$ cat src/rtl/lift_dispatcher.sv
`default_nettype none
// ============================================================================
//  Module   : lift_dispatcher
//  Purpose  : Command side of a three-floor lift. Latches call buttons, runs
//             a SCAN (collective) policy and issues one-cycle up/down pulses
//             to the floor controller, timing the door at each served floor.
//  Ports    : clk        - system clock, rising edge
//             reset      - asynchronous active-low reset
//             call[2:0]  - call buttons, bit i requests floor code i+1
//             floor_in   - floor code from the controller (1..3, 0 illegal)
//             up / down  - one-cycle move commands (never high together)
//             door_open  - door open at the current floor
//             dir_up     - current SCAN direction (1 = up, 0 = down)
//             pending    - latched outstanding calls
//             busy       - FSM not in IDLE
//             fault      - sticky illegal-floor flag
//  Revision : 1.0 - initial release
// ============================================================================
module lift_dispatcher #(
    parameter int DOOR_CYCLES   = 4,
    parameter int SETTLE_CYCLES = 2
) (
    input  logic       clk,
    input  logic       reset,
    input  logic [2:0] call,
    input  logic [1:0] floor_in,
    output logic       up,
    output logic       down,
    output logic       door_open,
    output logic       dir_up,
    output logic [2:0] pending,
    output logic       busy,
    output logic       fault
);

    localparam int MAX_CYCLES = (DOOR_CYCLES > SETTLE_CYCLES) ? DOOR_CYCLES : SETTLE_CYCLES;
    localparam int CNT_W      = $clog2(MAX_CYCLES + 1);

    // Counters load "cycles - 1" and exit on zero.
    localparam logic [CNT_W-1:0] DOOR_LAST   = CNT_W'(DOOR_CYCLES - 1);
    localparam logic [CNT_W-1:0] SETTLE_LAST = CNT_W'(SETTLE_CYCLES - 1);
    localparam logic [CNT_W-1:0] CNT_ONE     = CNT_W'(1);

    typedef enum logic [2:0] {
        S_IDLE    = 3'd0,
        S_MOVE_UP = 3'd1,
        S_MOVE_DN = 3'd2,
        S_SETTLE  = 3'd3,
        S_DOOR    = 3'd4,
        S_FAULT   = 3'd5
    } state_t;

    state_t           state;
    state_t           state_d;
    logic [CNT_W-1:0] cnt;
    logic [CNT_W-1:0] cnt_d;
    logic             dir_d;
    logic [2:0]       clr;
    logic [2:0]       floor_hot;
    logic             above;
    logic             below;
    logic             here;

    // Call position relative to the car. An illegal floor code yields no
    // one-hot bit, so nothing is ever cleared against floor 0.
    always_comb begin
        floor_hot = 3'b000;
        above     = 1'b0;
        below     = 1'b0;
        case (floor_in)
            2'd1: begin
                floor_hot = 3'b001;
                above     = pending[1] | pending[2];
            end
            2'd2: begin
                floor_hot = 3'b010;
                above     = pending[2];
                below     = pending[0];
            end
            2'd3: begin
                floor_hot = 3'b100;
                below     = pending[0] | pending[1];
            end
            default: begin
                floor_hot = 3'b000;
            end
        endcase
        here = |(pending & floor_hot);
    end

    // Next-state logic
    always_comb begin
        state_d = state;
        cnt_d   = cnt;
        dir_d   = dir_up;
        clr     = 3'b000;
        case (state)
            S_IDLE: begin
                if (floor_in == 2'd0) begin
                    state_d = S_FAULT;
                end else if (here) begin
                    state_d = S_DOOR;
                    cnt_d   = DOOR_LAST;
                    clr     = floor_hot;
                end else if (dir_up && above) begin
                    state_d = S_MOVE_UP;
                end else if (!dir_up && below) begin
                    state_d = S_MOVE_DN;
                end else if (above) begin
                    // Nothing ahead in the old direction: reverse
                    state_d = S_MOVE_UP;
                    dir_d   = 1'b1;
                end else if (below) begin
                    state_d = S_MOVE_DN;
                    dir_d   = 1'b0;
                end
            end
            S_MOVE_UP, S_MOVE_DN: begin
                state_d = S_SETTLE;
                cnt_d   = SETTLE_LAST;
            end
            S_SETTLE: begin
                if (cnt == '0) begin
                    state_d = S_IDLE;
                end else begin
                    cnt_d = cnt - CNT_ONE;
                end
            end
            S_DOOR: begin
                // Calls for this floor are absorbed while the door is open
                clr = floor_hot;
                if (cnt == '0) begin
                    state_d = S_IDLE;
                end else begin
                    cnt_d = cnt - CNT_ONE;
                end
            end
            S_FAULT: begin
                state_d = S_FAULT;
            end
            default: begin
                state_d = S_IDLE;
            end
        endcase
    end

    // State and registered outputs. Outputs decode the next state so each
    // command lines up with the cycle the FSM spends in that state.
    always_ff @(posedge clk or negedge reset) begin
        if (!reset) begin
            state     <= S_IDLE;
            cnt       <= '0;
            dir_up    <= 1'b1;
            pending   <= 3'b000;
            up        <= 1'b0;
            down      <= 1'b0;
            door_open <= 1'b0;
            busy      <= 1'b0;
            fault     <= 1'b0;
        end else begin
            state     <= state_d;
            cnt       <= cnt_d;
            dir_up    <= dir_d;
            pending   <= (pending | call) & ~clr;
            up        <= (state_d == S_MOVE_UP);
            down      <= (state_d == S_MOVE_DN);
            door_open <= (state_d == S_DOOR);
            busy      <= (state_d != S_IDLE);
            fault     <= (state_d == S_FAULT);
        end
    end

endmodule
`default_nettype wire

$ cat config.mk
export PLATFORM = ihp-sg13g2
export DESIGN_NAME = lift_dispatcher
export DESIGN_NICKNAME = d
export VERILOG_FILES = /design/src/rtl/lift_dispatcher.sv
export SDC_FILE = /design/constraint.sdc
export NUM_CORES = 1
export LEC_CHECK = 0
export BUFFER_PORTS_ARGS = -buffer_cell sg13g2_buf_2
export CORE_AREA = 18 18 81 84
export DETAILED_ROUTE_END_ITERATION = 6
export DIE_AREA = 0 0 99 102
export PLACE_DENSITY = 0.69
export SETUP_SLACK_MARGIN = 0.02
export SYNTH_ARGS = -nofsm -noshare
export SYNTH_HDL_FRONTEND = slang
export SYNTH_SLANG_ARGS = --single-unit
$ cat constraint.sdc
create_clock -name clk -period 0.99 [get_ports clk]
set_input_delay 0.099 -clock clk [delete_from_list [all_inputs] [get_ports clk]]
set_output_delay 0.099 -clock clk [all_outputs]
set_load 0.005 [all_outputs]
Word level (Yosys, flattened, before mapping):

Cells that the tools add are included.

* flip-flop bits (word level): 15
* input bits: 7
* output and inout bits: 9
* logic and storage cells: 69

* add/sub/neg operators: 1
* equality and inequality tests: 15
* mux-type cells: 20
* bitwise operators: 10
* reduce and logical (&&, ||, !) cells: 14

Operators by type and width (number)
* $mux 3: 12
* $pmux 3 s3: 2
* $eq 3x3->1 const B: 4
* $pmux 3 s4: 1
* $eq 3x2->1 const B: 3
* $and 3x3->3: 2
* $eq 3x1->1 const B: 2
* $logic_not 3->1: 2
* $ne 2x2->1 const B: 3
* $pmux 3 s2: 1
* $reduce_and 6->1: 1
* $reduce_bool 3->1: 2
* $eq 2x2->1 const B: 2
* $not 1->1: 4
* $pmux 1 s2: 2
* $reduce_and 4->1: 1
* $reduce_or 2->1: 2
* $not 3->3: 1
* $or 3x3->3: 1
* $reduce_or 3->1: 1
* $sub 3x1->3 const B: 1
* $eq 2x1->1 const B: 1
* $logic_and 1x1->1: 2
* $logic_not 2->1: 1
* 4 further kinds: 6

Longest topological paths before layout:

Gate-level depths: netlist of the first run.

* depth in word-level cells: 10
* gate-level depth with buffers: 6
* gate-level depth less buffers: 5

Worst setup path after synthesis of the first run:

Ideal clock, no wire load.

* kind: reg-to-reg
* from: register state[1]
* to: register busy
* library setup time: 116 ps
* arrival time: 866 ps
* required time: 874 ps
* path slack: 8 ps
* stages on the path, launching flop included: 7
* path buffers: 1
* period minus slack after synthesis: 982 ps
* path through: dfrbpq_1 buf_8 or3_1 a221oi_1 nor2b_2 and2_2 or3_1

* cells in the longest elaborated chain, start to end: 8
* elaborated cells on any way between the ends: 17
* those cells by class: 5 x eq/ne; 8 x mux; 4 x reduce/logical

RTL lines
* from (decl): line 53 `state_t state;`
* from (signal assigned): line 161 `state <= state_d;`
* $mux 3: line 113 `end else if (below) begin`
* $mux 3: line 109 `end else if (above) begin`
* $mux 3: line 107 `end else if (!dir_up && below) begin`
* $mux 3: line 105 `end else if (dir_up && above) begin`
* $mux 3: line 101 `end else if (here) begin`
* $mux 3: line 99 `if (floor_in == 2'd0) begin`
* $pmux 3 s4 (*): line 97 `case (state)`
* $reduce_bool 3->1 (*): line 168 `busy <= (state_d != S_IDLE);`
* to (signal assigned): line 168
* to (decl): line 32 `output logic busy,`

Every way passes the cells marked *; elsewhere a longest branch is shown, timed or not.
A chain may end at the register's enable or synchronous reset.

Final worst setup path of the first run:

* from: register pending[2]
* to: register up

* cells in the longest elaborated chain, start to end: 9
* elaborated cells on any way between the ends: 12
* those cells by class: 1 x eq/ne; 7 x mux; 2 x bitwise; 2 x reduce/logical

RTL lines
* from (decl): line 31 `output logic [2:0] pending,`
* from (signal assigned): line 164 `pending <= (pending | call) & ~clr;`
* $or 1x1->1: line 73 `above = pending[1] | pending[2];`
* $pmux 1 s2: line 70 `case (floor_in)`
* $mux 3: line 109
* $mux 3: line 107
* $mux 3: line 105
* $mux 3 (*): line 101
* $mux 3 (*): line 99
* $pmux 3 s4 (*): line 97
* $eq 3x1->1 (*): line 165 `up <= (state_d == S_MOVE_UP);`
* to (signal assigned): line 165
* to (decl): line 27 `output logic up,`

Marked as above.

==> results of run 1 <==
-- power by group through the flow --
stage	Combinational, W	Clock (W)	Sequential [W]
floorplan	0.000444	0	0.00109
global placement	0.000623	0	0.00109
detailed placement	0.000636	0	0.00109
CTS	0.000665	0.000238	0.00109
global route	0.000758	0.000266	0.00111
finish	0.000681	0.000228	0.00109
-- state kept, by name (all words and copies together) (netlist names) --
| signal | flops |
|---|---|
| fault | 1 |
| cnt | 3 |
| door_open | 1 |
| up | 1 |
| busy | 1 |
| down | 1 |
| state | 3 |
| pending | 3 |
| dir_up | 1 |
-- worst reg2reg max path: stages, from the launching register on --
cell and delay [ns]:
dfrbpq_2 0.20, buf_1 0.09, buf_1 0.09, a21oi_1 0.07
nand2b_1 0.12, a221oi_1 0.20, and2_1 0.12
-- cells in the mapped netlist --
master    number  share of area (%)
a21o_1         5                4.3
a21o_2         1               0.98
a21oi_1        9                5.5
a221oi_1       3                2.9
and2_1         3                1.8
and2_2         1               0.74
buf_8          2                3.2
dfrbpq_1      15                 50
inv_1          6                2.2
mux2_1         1                1.2
nand2_1        4                2.0
nand2b_1       4                2.5
nand3_1        1               0.61
nor2_1        18                8.8
nor2b_1        3                1.8
nor2b_2        1               0.86
nor3_1         2                1.2
o21ai_1        9                5.5
or2_1          1               0.61
or2_2          1               0.74
or3_1          3                2.6
-- layer usage --
| layer | GRT usage, % | up-vias | routed length (um) |
|---|---|---|---|
| Metal4 | 0 | 0 | 115 |
| Metal3 | 6.43 | 26 | 1230 |
| Metal5 | 0 | - | 0 |
| Metal2 | 10.3 | 356 | 1450 |
| Metal1 | - | 415 | - |
-- cell families (layout without fill, tap and decap cells) --
family | after synthesis | after routing | synth area share [%]
muxes | 1 | 1 | 1.23
buffers and inverters | 8 | 53 | 5.41
and+or+nand+nor | 42 | 42 | 24.3
DFF | 15 | 15 | 49.8
AOI/OAI and AO/OA | 27 | 27 | 19.3
-- how the worst max path moves through the flow --
stage / end / slack (ns) / cells past startpoint
after global placement: busy$_DFF_PN0_ / -0.0004 / 5
after floorplan: busy$_DFF_PN0_ / 0.008 / 6
after detailed placement: busy$_DFF_PN0_ / -0.01 / 5
after CTS: busy$_DFF_PN0_ / -0.02 / 5
final: up$_DFF_PN0_ / -0.006 / 6
after global routing: busy$_DFF_PN0_ / -0.07 / 5
-- layout make-up --
cell class,instances,area (um2)
Clock buffer,5,45.4
Clock inverter,1,5.44
Fill cell,276,2170
Inverter,6,32.7
Multi-Input combinational cell,70,675
Sequential cell,15,742
Timing Repair Buffer,41,337
-- repair_timing --
item                                    4_1_cts  5_1_grt
setup buffers                                 4        2
endpoints found under the setup margin        6        9
resized for setup                             4        6
pin swaps                                     4        3
-- through the flow --
stage	util [%]	instance area (um2)	hold slack (ns)	power (W)	TNS, ns
2_1_floorplan	-	1480	0.196	0.00153	0
3_3_place_gp	42.8	1720	0.258	0.00172	-0.000352
3_5_place_dp	42.8	1720	0.262	0.00173	-0.0224
4_1_cts	45.2	1810	0.0850	0.00199	-0.0178
5_1_grt	45.8	1840	0.0709	0.00213	-0.297
6_report	45.8	1840	0.0891	0.00200	-0.00605
==> metrics.yaml, run 1 <==
ios: 16
fin_skew_ns: 0.00621
cp_common_cell: "buf_1"
clkLatencyLatePin_ns: 0.18
drv_fanout: 0
hold_violations: 0
clkPwrFrac_pct: 11.4
path_delay_family: "compound AO/OA/AOI/OAI gates"
hp-start: "call[1]"
fmax_mhz: 1000
fin_nets: 146
drv_slew: 0
grt_pass1_wl_um: 4450
holdCritPathClass: "in2reg"
rows: 17
pwr_density_cell_mw_per_mm2: 1090
die_w_um: 99
fin_ws_ns: -0.00605
core-area_mm2: 0.00401
p_leak_nw: 139
cts_made_buffers: 5
dp_hpwl_um: 2040
worstSetupStartpoint: "pending[2]$_DFF_PN0_"
p_switching_w: 0.000534
remaining_drc_errors: 0
crit_fanout: 4
start_util_pct: 36.8
place_inst: 126
setup_viol: 1
startpoint_type: "register"
clock_sinks: 15
final_cells: 138
area_delta_synth_final_pct: 24.4
hold_end: "pending[1]$_DFF_PN0_"
wl_um: 2800
cap_violations: 0
layout-drive-gt1-share_pct: 27.5
hold_path_depth: 3
dieHeight_um: 102
grt_usage_pct: 4.09
path_buf_inv: 2
ir_drop_uv: 6170
place_ws_ns: -0.0142
worstReg2RegEnd: "up$_DFF_PN0_"
violations: "negative setup slack"
grt_pass1_vias: 790
cp.required_ns: 1.05
outcome: "finished with violations"
syn_inst: 93
crit_arrival_ns: 1.06
slowest_delay_ns: 0.20
final.min_clock_period_ns: 0.996
holdBufCountCts: 0
rsz0062_at_grt: "yes"
cts.clk_slew.worst_paths_ns: 0.05
antenna_found_initial: 0
syn-num-nets: 100
p_comb_share_pct: 34.0
grt_overflow: 0
seqPwrFrac_pct: 54.6
final_cell_mix: "buf_2 (27), buf_1 (19), nor2_1 (16)"
portBuffers: 15
avgSynthCellArea_um2: 15.9
p_sw_share_pct: 26.7
yosys.cell_types.count: 21
cts_buffer_depth: 2
syn-cell-area_mm2: 0.00148
crit_slowest_cell: "dfrbpq_2"
drtIter0Drc: 80
wl_per_cell_um: 20.3
ys_ff_latch: 15
final_common_cell: "buf_2"
ys_seq_area_share_pct: 49.8
path_cells: "buf_1 > buf_1 > a21oi_1 > nand2b_1 > a221oi_1 > and2_1"
finalCritPeriodShare_pct: 101
tap_cells: 0
rr_worst_depth: 6
drt_first_pass_iters: 6
cellInternalPower_w: 0.00147
ant_nets: 0
ys_warn_count: 1
dieArea_mm2: 0.0101
num_antenna_cells: 0
maxSlewHeadroom_pct: 93.5
htreeDepth: 2
worst_pin_slew_ns: 0.164
root_buffer: "buf_2"
place_congestion: 0.480
crit_path_end_kind: "register"
grt_max_degree: 9
r2r_start: "pending[2]$_DFF_PN0_"
vias_per_cell: 5.78
vias: 797
r2r_slack_ns: -0.006
critPathKind: "reg2reg"
cts_tree: "built"
Power figures use the tool's default switching activity.
==> run 2: changes to the inputs <==
- PLACE_DENSITY: 0.69 -> 0.66
- clock period: 0.99 -> 1.2 ns (I/O delays scaled with it)
==> run 2 against run 1 <==
Against the previous run: the run now ends clean; clock power is 14% lower; first-iteration DRC count is 51% lower; cell area is 9.3% lower; non-clock buffer count is 19 lower; count of clock-buffer cells in the layout stayed put; maximum frequency is 8.4% lower; routed wire length is 4.8% lower; die area stayed put; hold slack better by 0.012 ns; flip-flop and latch count stayed put; critical path type unchanged.
==> metrics.yaml, run 2 (same netlist as run 1, synthesis figures left out) <==
fin_nets: 127  # -13%
path_cells: "or3_1 > o21ai_1 > nand2_1 > a21o_2 > or3_1"
root_buffer: "buf_2"
ir_drop_uv: 6880  # +11%
worstReg2RegEnd: "busy$_DFF_PN0_"
grt_max_degree: 9  # unchanged
holdBufCountCts: 0  # unchanged
dieHeight_um: 102  # unchanged
vias_per_cell: 5.92  # +2.4%
cp.required_ns: 1.26  # +0.21 ns
crit_fanout: 6  # +2
antenna_found_initial: 0  # unchanged
pwr_density_cell_mw_per_mm2: 953  # -12%
final.fill_count: 258  # -6.5%
final_cells: 119  # -14%
drv_fanout: 0  # unchanged
drtIter0Drc: 39  # -51%
multi_input_area_um2: 662  # -1.9%
wl_um: 2670  # -4.8%
hold_end: "pending[1]$_DFF_PN0_"
crit_path_end_kind: "register"
route.metal4.wl_um: 65  # -43%
startpoint_type: "register"
hold_path_depth: 3  # unchanged
finalCritPeriodShare_pct: 90.7  # -10 points
portBuffers: 15  # unchanged
setup_viol: 0  # -1
crit_slowest_cell: "dfrbpq_1"
maxSlewHeadroom_pct: 91.1  # -2.4 points
grt_pass1_wl_um: 4250  # -4.5%
crit_arrival_ns: 1.15  # +0.09 ns
final.min_clock_period_ns: 1.09  # +0.0918 ns
grtUsagemetal3_pct: 6.02  # -0.41 points
post_cts_resized: 0  # -4
drv_slew: 0  # unchanged
die_w_um: 99  # unchanged
outcome: "complete, no violations"
dp_hpwl_um: 2020  # -0.92%
place_congestion: 0.473  # -1.4%
fin_util_pct: 41.6  # -4.3 points
ant_nets: 0  # unchanged
cts_buffer_depth: 2  # unchanged
slowest_delay_ns: 0.21  # about the same
clkLatencyLatePin_ns: 0.18  # about the same
cts_made_buffers: 5  # unchanged
r2r_start: "cnt[0]$_DFFE_PN0P_"
cts.clk_slew.worst_paths_ns: 0.05  # about the same
clock_sinks: 15  # unchanged
place_inst: 112  # -11%
detail_route.wirelength.metal2_um: 1440  # -0.83%
p_leak_nw: 152  # +9.5%
metal3WireLength_um: 1160  # -6.0%
whs_ns: 0.101  # +0.0121 ns
rows: 17  # unchanged
largestRegisters: "cnt: 3 flops, pending: 3 flops, state: 3 flops"
holdCritPathClass: "in2reg"
grt_overflow: 0  # unchanged
fmax_mhz: 919  # -8.4%
layout-drive-gt1-share_pct: 20.2  # -7.4 points
area_delta_synth_final_pct: 12.9
worst_pin_slew_ns: 0.224  # +0.0608 ns
core-area_mm2: 0.00401  # unchanged
drt_first_pass_iters: 4  # -2
path_delay_family: "simple AND/OR/NAND/NOR gates"
hold_violations: 0  # unchanged
critPathKind: "reg2reg"
fin_skew_ns: 0.00601  # -0.000200 ns
rsz0062_at_grt: "no"
final_cell_mix: "buf_2 (20), nor2_1 (18), dfrbpq_1 (15)"
hp-start: "call[1]"
vias: 704  # -12%
num_antenna_cells: 0  # unchanged
remaining_drc_errors: 0  # unchanged
cts_tree: "built"
wl_per_cell_um: 22.4  # +10%
rr_worst_depth: 5  # -1
r2r_slack_ns: 0.11  # +0.12 ns
use_metal4_pct: 0  # unchanged
grt_pass1_vias: 712  # -9.9%
final_common_cell: "buf_2"
start_util_pct: 36.8  # unchanged
seq_area_um2: 735  # -0.98%
grtUsagemetal2_pct: 10.4  # +0.14 points
grt-busiest-layer: "Metal2"
htreeDepth: 2  # unchanged
tap_cells: 0  # unchanged
cts_setup_buffers: 0  # -4
cp_common_cell: "or3_1"
fin_tns_setup_ns: 0  # +0.00605 ns
ios: 16  # unchanged
grt_usage_pct: 4.01  # -0.083 points
dieArea_mm2: 0.0101  # unchanged
path_buf_inv: 0  # -2
cap_violations: 0  # unchanged
==> run 2: changes by cell type in the layout (fill, tap and decap cells not counted), sizes merged <==
cell / change
buf: -19
==> run 2: layer usage <==
layer | vias to the layer above | part of all wire [%]
Metal1 | 380 | -
Metal2 | 300 | 54
Metal3 | 22 | 44
Metal4 | 2 | 2.4
Metal5 | - | 0.038
==> run 2: how the worst max path moves through the flow <==
stage / from / end / slack [ns] / cells after the start
2_1_floorplan: state[1]$_DFF_PN0_ / busy$_DFF_PN0_ / 0.22 / 6
3_3_place_gp: floor_in[1] / up$_DFF_PN0_ / 0.13 / 6
3_5_place_dp: floor_in[1] / busy$_DFF_PN0_ / 0.11 / 6
4_1_cts: cnt[0]$_DFFE_PN0P_ / busy$_DFF_PN0_ / 0.08 / 5
5_1_grt: cnt[0]$_DFFE_PN0P_ / busy$_DFF_PN0_ / 0.03 / 5
6_report: cnt[0]$_DFFE_PN0P_ / busy$_DFF_PN0_ / 0.11 / 5
==> run 2: per-stage QoR <==
step	cell area, um2	setup slack (ns)	total power (W)
2_1_floorplan	1480	0.218	0.00127
6_report	1670	0.112	0.00159
3_3_place_gp	1610	0.135	0.00137
5_1_grt	1670	0.0314	0.00169
3_5_place_dp	1610	0.107	0.00139
4_1_cts	1660	0.0794	0.00159
==> run 2: final cells by class <==
class,count,area share [%]
sequential,15,44.1
multi-input combinational,70,39.7
timing repair buffer,22,11.2
clock buffer,5,2.72
inverter,6,1.96
clock inverter,1,0.326
==> run 2: tightest hold or removal path, cell delays in order <==
cell and delay [ns]:
buf_2 0.06, nor2_1 0.05, nor2_1 0.03
==> run 2: where the power goes <==
group / internal (W) / switching, W
clock network: 0.0000846 / 0.000110
registers: 0.000843 / 0.0000705
logic: 0.000227 / 0.000254
total: 0.00115 / 0.000435
==> run 3: changes to the inputs <==
- REMOVE_ABC_BUFFERS: default -> 1
==> run 3 against run 2 <==
Against the previous run: combinational power increased by 0.8%; clock skew about the same; die area unchanged; maximum frequency about the same; total power grew 0.22%; critical endpoint is now up$_DFF_PN0_; sequential share of layout area decreased by 0.41 points; cell area is 1.2% higher.
==> metrics.yaml, run 3 (same netlist as run 1, synthesis figures left out) <==
vias_per_cell: 6.10  # +3.1%
clkLatencyLatePin_ns: 0.18  # about the same
crit_slowest_cell: "dfrbpq_1"
maxSlewHeadroom_pct: 91.0  # -0.095 points
num_antenna_cells: 0  # unchanged
grt_pass1_wl_um: 4440  # +4.4%
cap_violations: 0  # unchanged
seq_area_um2: 737  # +0.25%
root_buffer: "buf_2"
worst_pin_slew_ns: 0.227  # +0.00237 ns
layout-drive-gt1-share_pct: 22.3  # +2.1 points
drtIter0Drc: 106  # +170%
p_leak_nw: 149  # -2.0%
path_delay_family: "simple AND/OR/NAND/NOR gates"
fin_tns_setup_ns: 0  # unchanged
crit_arrival_ns: 1.15  # about the same
slowest_delay_ns: 0.26  # +0.05 ns
grt_usage_pct: 4.06  # +0.052 points
drv_slew: 0  # unchanged
seqPwrFrac_pct: 57.7  # +0.2 points
cp.required_ns: 1.26  # about the same
grt_max_degree: 9  # unchanged
core-area_mm2: 0.00401  # unchanged
fmax_mhz: 919  # about the same
dieArea_mm2: 0.0101  # unchanged
setup_viol: 0  # unchanged
clkPwrFrac_pct: 11.8  # -0.5 points
die_w_um: 99  # unchanged
path_buf_inv: 0  # unchanged
rsz0062_at_grt: "no"
htreeDepth: 2  # unchanged
multi_input_area_um2: 662  # unchanged
cts.clk_slew.worst_paths_ns: 0.05  # about the same
p_sw_share_pct: 27.1  # -0.20 points
place_congestion: 0.473  # about the same
metal3WireLength_um: 1290  # +12%
cts_made_buffers: 5  # unchanged
clock_sinks: 15  # unchanged
dieHeight_um: 102  # unchanged
area_delta_synth_final_pct: 14.3
path_cells: "or3_1 > a221oi_1 > nor2b_2 > a221oi_1 > and2_1"
antenna_found_initial: 0  # unchanged
power_w: 0.00159  # +0.22%
ir_drop_uv: 6240  # -9.3%
final_cell_mix: "buf_2 (22), nor2_1 (18), dfrbpq_1 (14)"
pwr_density_cell_mw_per_mm2: 944  # -0.97%
portBuffers: 15  # unchanged
crit_fanout: 8  # +2
cellInternalPower_w: 0.00116  # +0.49%
cts_tree: "built"
tap_cells: 0  # unchanged
wl_per_cell_um: 22.1  # -1.4%
whs_ns: 0.108  # +0.00695 ns
detail_route.wirelength.metal2_um: 1320  # -8.2%
rows: 17  # unchanged
wl_um: 2670  # +0.26%
holdBufCountCts: 0  # unchanged
ios: 16  # unchanged
drv_fanout: 0  # unchanged
fin_nets: 129  # +1.6%
hold_violations: 0  # unchanged
p_switching_w: 0.000432  # -0.51%
final_common_cell: "buf_2"
outcome: "complete, no violations"
vias: 738  # +4.8%
cp_common_cell: "a221oi_1"
remaining_drc_errors: 0  # unchanged
largestRegisters: "cnt: 3 flops, pending: 3 flops, state: 3 flops"
startpoint_type: "register"
drt_first_pass_iters: 4  # unchanged
cts_buffer_depth: 2  # unchanged
ant_nets: 0  # unchanged
fin_skew_ns: 0.00610  # +0.0000919 ns
critPathKind: "reg2reg"
final.fill_count: 264  # +2.3%
start_util_pct: 36.8  # unchanged
final.min_clock_period_ns: 1.09  # +0.000250 ns
grt_pass1_vias: 742  # +4.2%
dp_hpwl_um: 2040  # +1.1%
finalCritPeriodShare_pct: 90.7  # about the same
route.metal4.wl_um: 56  # -14%
p_comb_share_pct: 30.5  # +0.2 points
crit_path_end_kind: "register"
grt_overflow: 0  # unchanged
holdCritPathClass: "in2reg"
run 3: changes by cell type in the layout (fill, tap and decap cells not counted):
cell,delta
buf_2,+2
dfrbpq_2,+1
dfrbpq_1,-1
run 3: power groups by stage:
stage	Clock [W]	Sequential (W)	Combinational [W]
floorplan	0	0.000914	0.000303
global placement	0	0.000925	0.000437
detailed placement	0	0.000926	0.000458
CTS	0.000199	0.000917	0.000460
global route	0.000217	0.000931	0.000551
finish	0.000188	0.000919	0.000485
run 3: worst paths after layout:
kind | depth (start not counted) | start | end | slack (ns)
worst max register to register | 5 | state[0]$_DFF_PN0_ | up$_DFF_PN0_ | 0.11
worst min register to register | 2 | cnt[2]$_DFFE_PN0P_ | cnt[2]$_DFFE_PN0P_ | 0.27
max in group asynchronous | 2 | reset | fault$_DFF_PN0_ | 0.70
worst max-delay path | 5 | state[0]$_DFF_PN0_ | up$_DFF_PN0_ | 0.11
min in group asynchronous | 1 | reset | pending[0]$_DFF_PN0_ | 0.20
worst min-delay path | 3 | call[2] | pending[2]$_DFF_PN0_ | 0.11
run 3: stage by stage:
step	setup slack, ns	area, um2	util (%)	std cells
floorplan	0.218	1430	-	91
global placement	0.0680	1600	40.0	111
detailed placement	0.0503	1600	40.0	111
CTS	0.0579	1650	41.2	117
global route	0.0386	1690	42.1	121
finish	0.112	1690	42.1	121
run 3: repair_timing:
action	in CTS	in global routing
setup endpoints to repair	0	4
setup buffers	0	4
gates resized for setup	0	2
run 3: layout make-up:
| type | count | share of cell area [%] |
|---|---|---|
| flip-flops and latches | 15 | 43.7 |
| inverters | 6 | 1.94 |
| clock inverters | 1 | 0.323 |
| repair buffers | 24 | 12.2 |
| multi-input cells | 70 | 39.2 |
| clock buffers | 5 | 2.69 |
run 3: routing by layer:
layer   GRT usage, %  vias up  share of wire [%]
Metal1             -      382                  -
Metal2          9.92      339                 49
Metal5             0        -                  0
Metal4             0        0                2.1
Metal3          6.61       17                 48
run 3: worst register-to-register path: cells and delay by family (launching register included):
family             cells  stage delay [ns]
and+or+nand+nor        3             0.48
DFF                    1             0.26
AOI/OAI and AO/OA      2             0.25
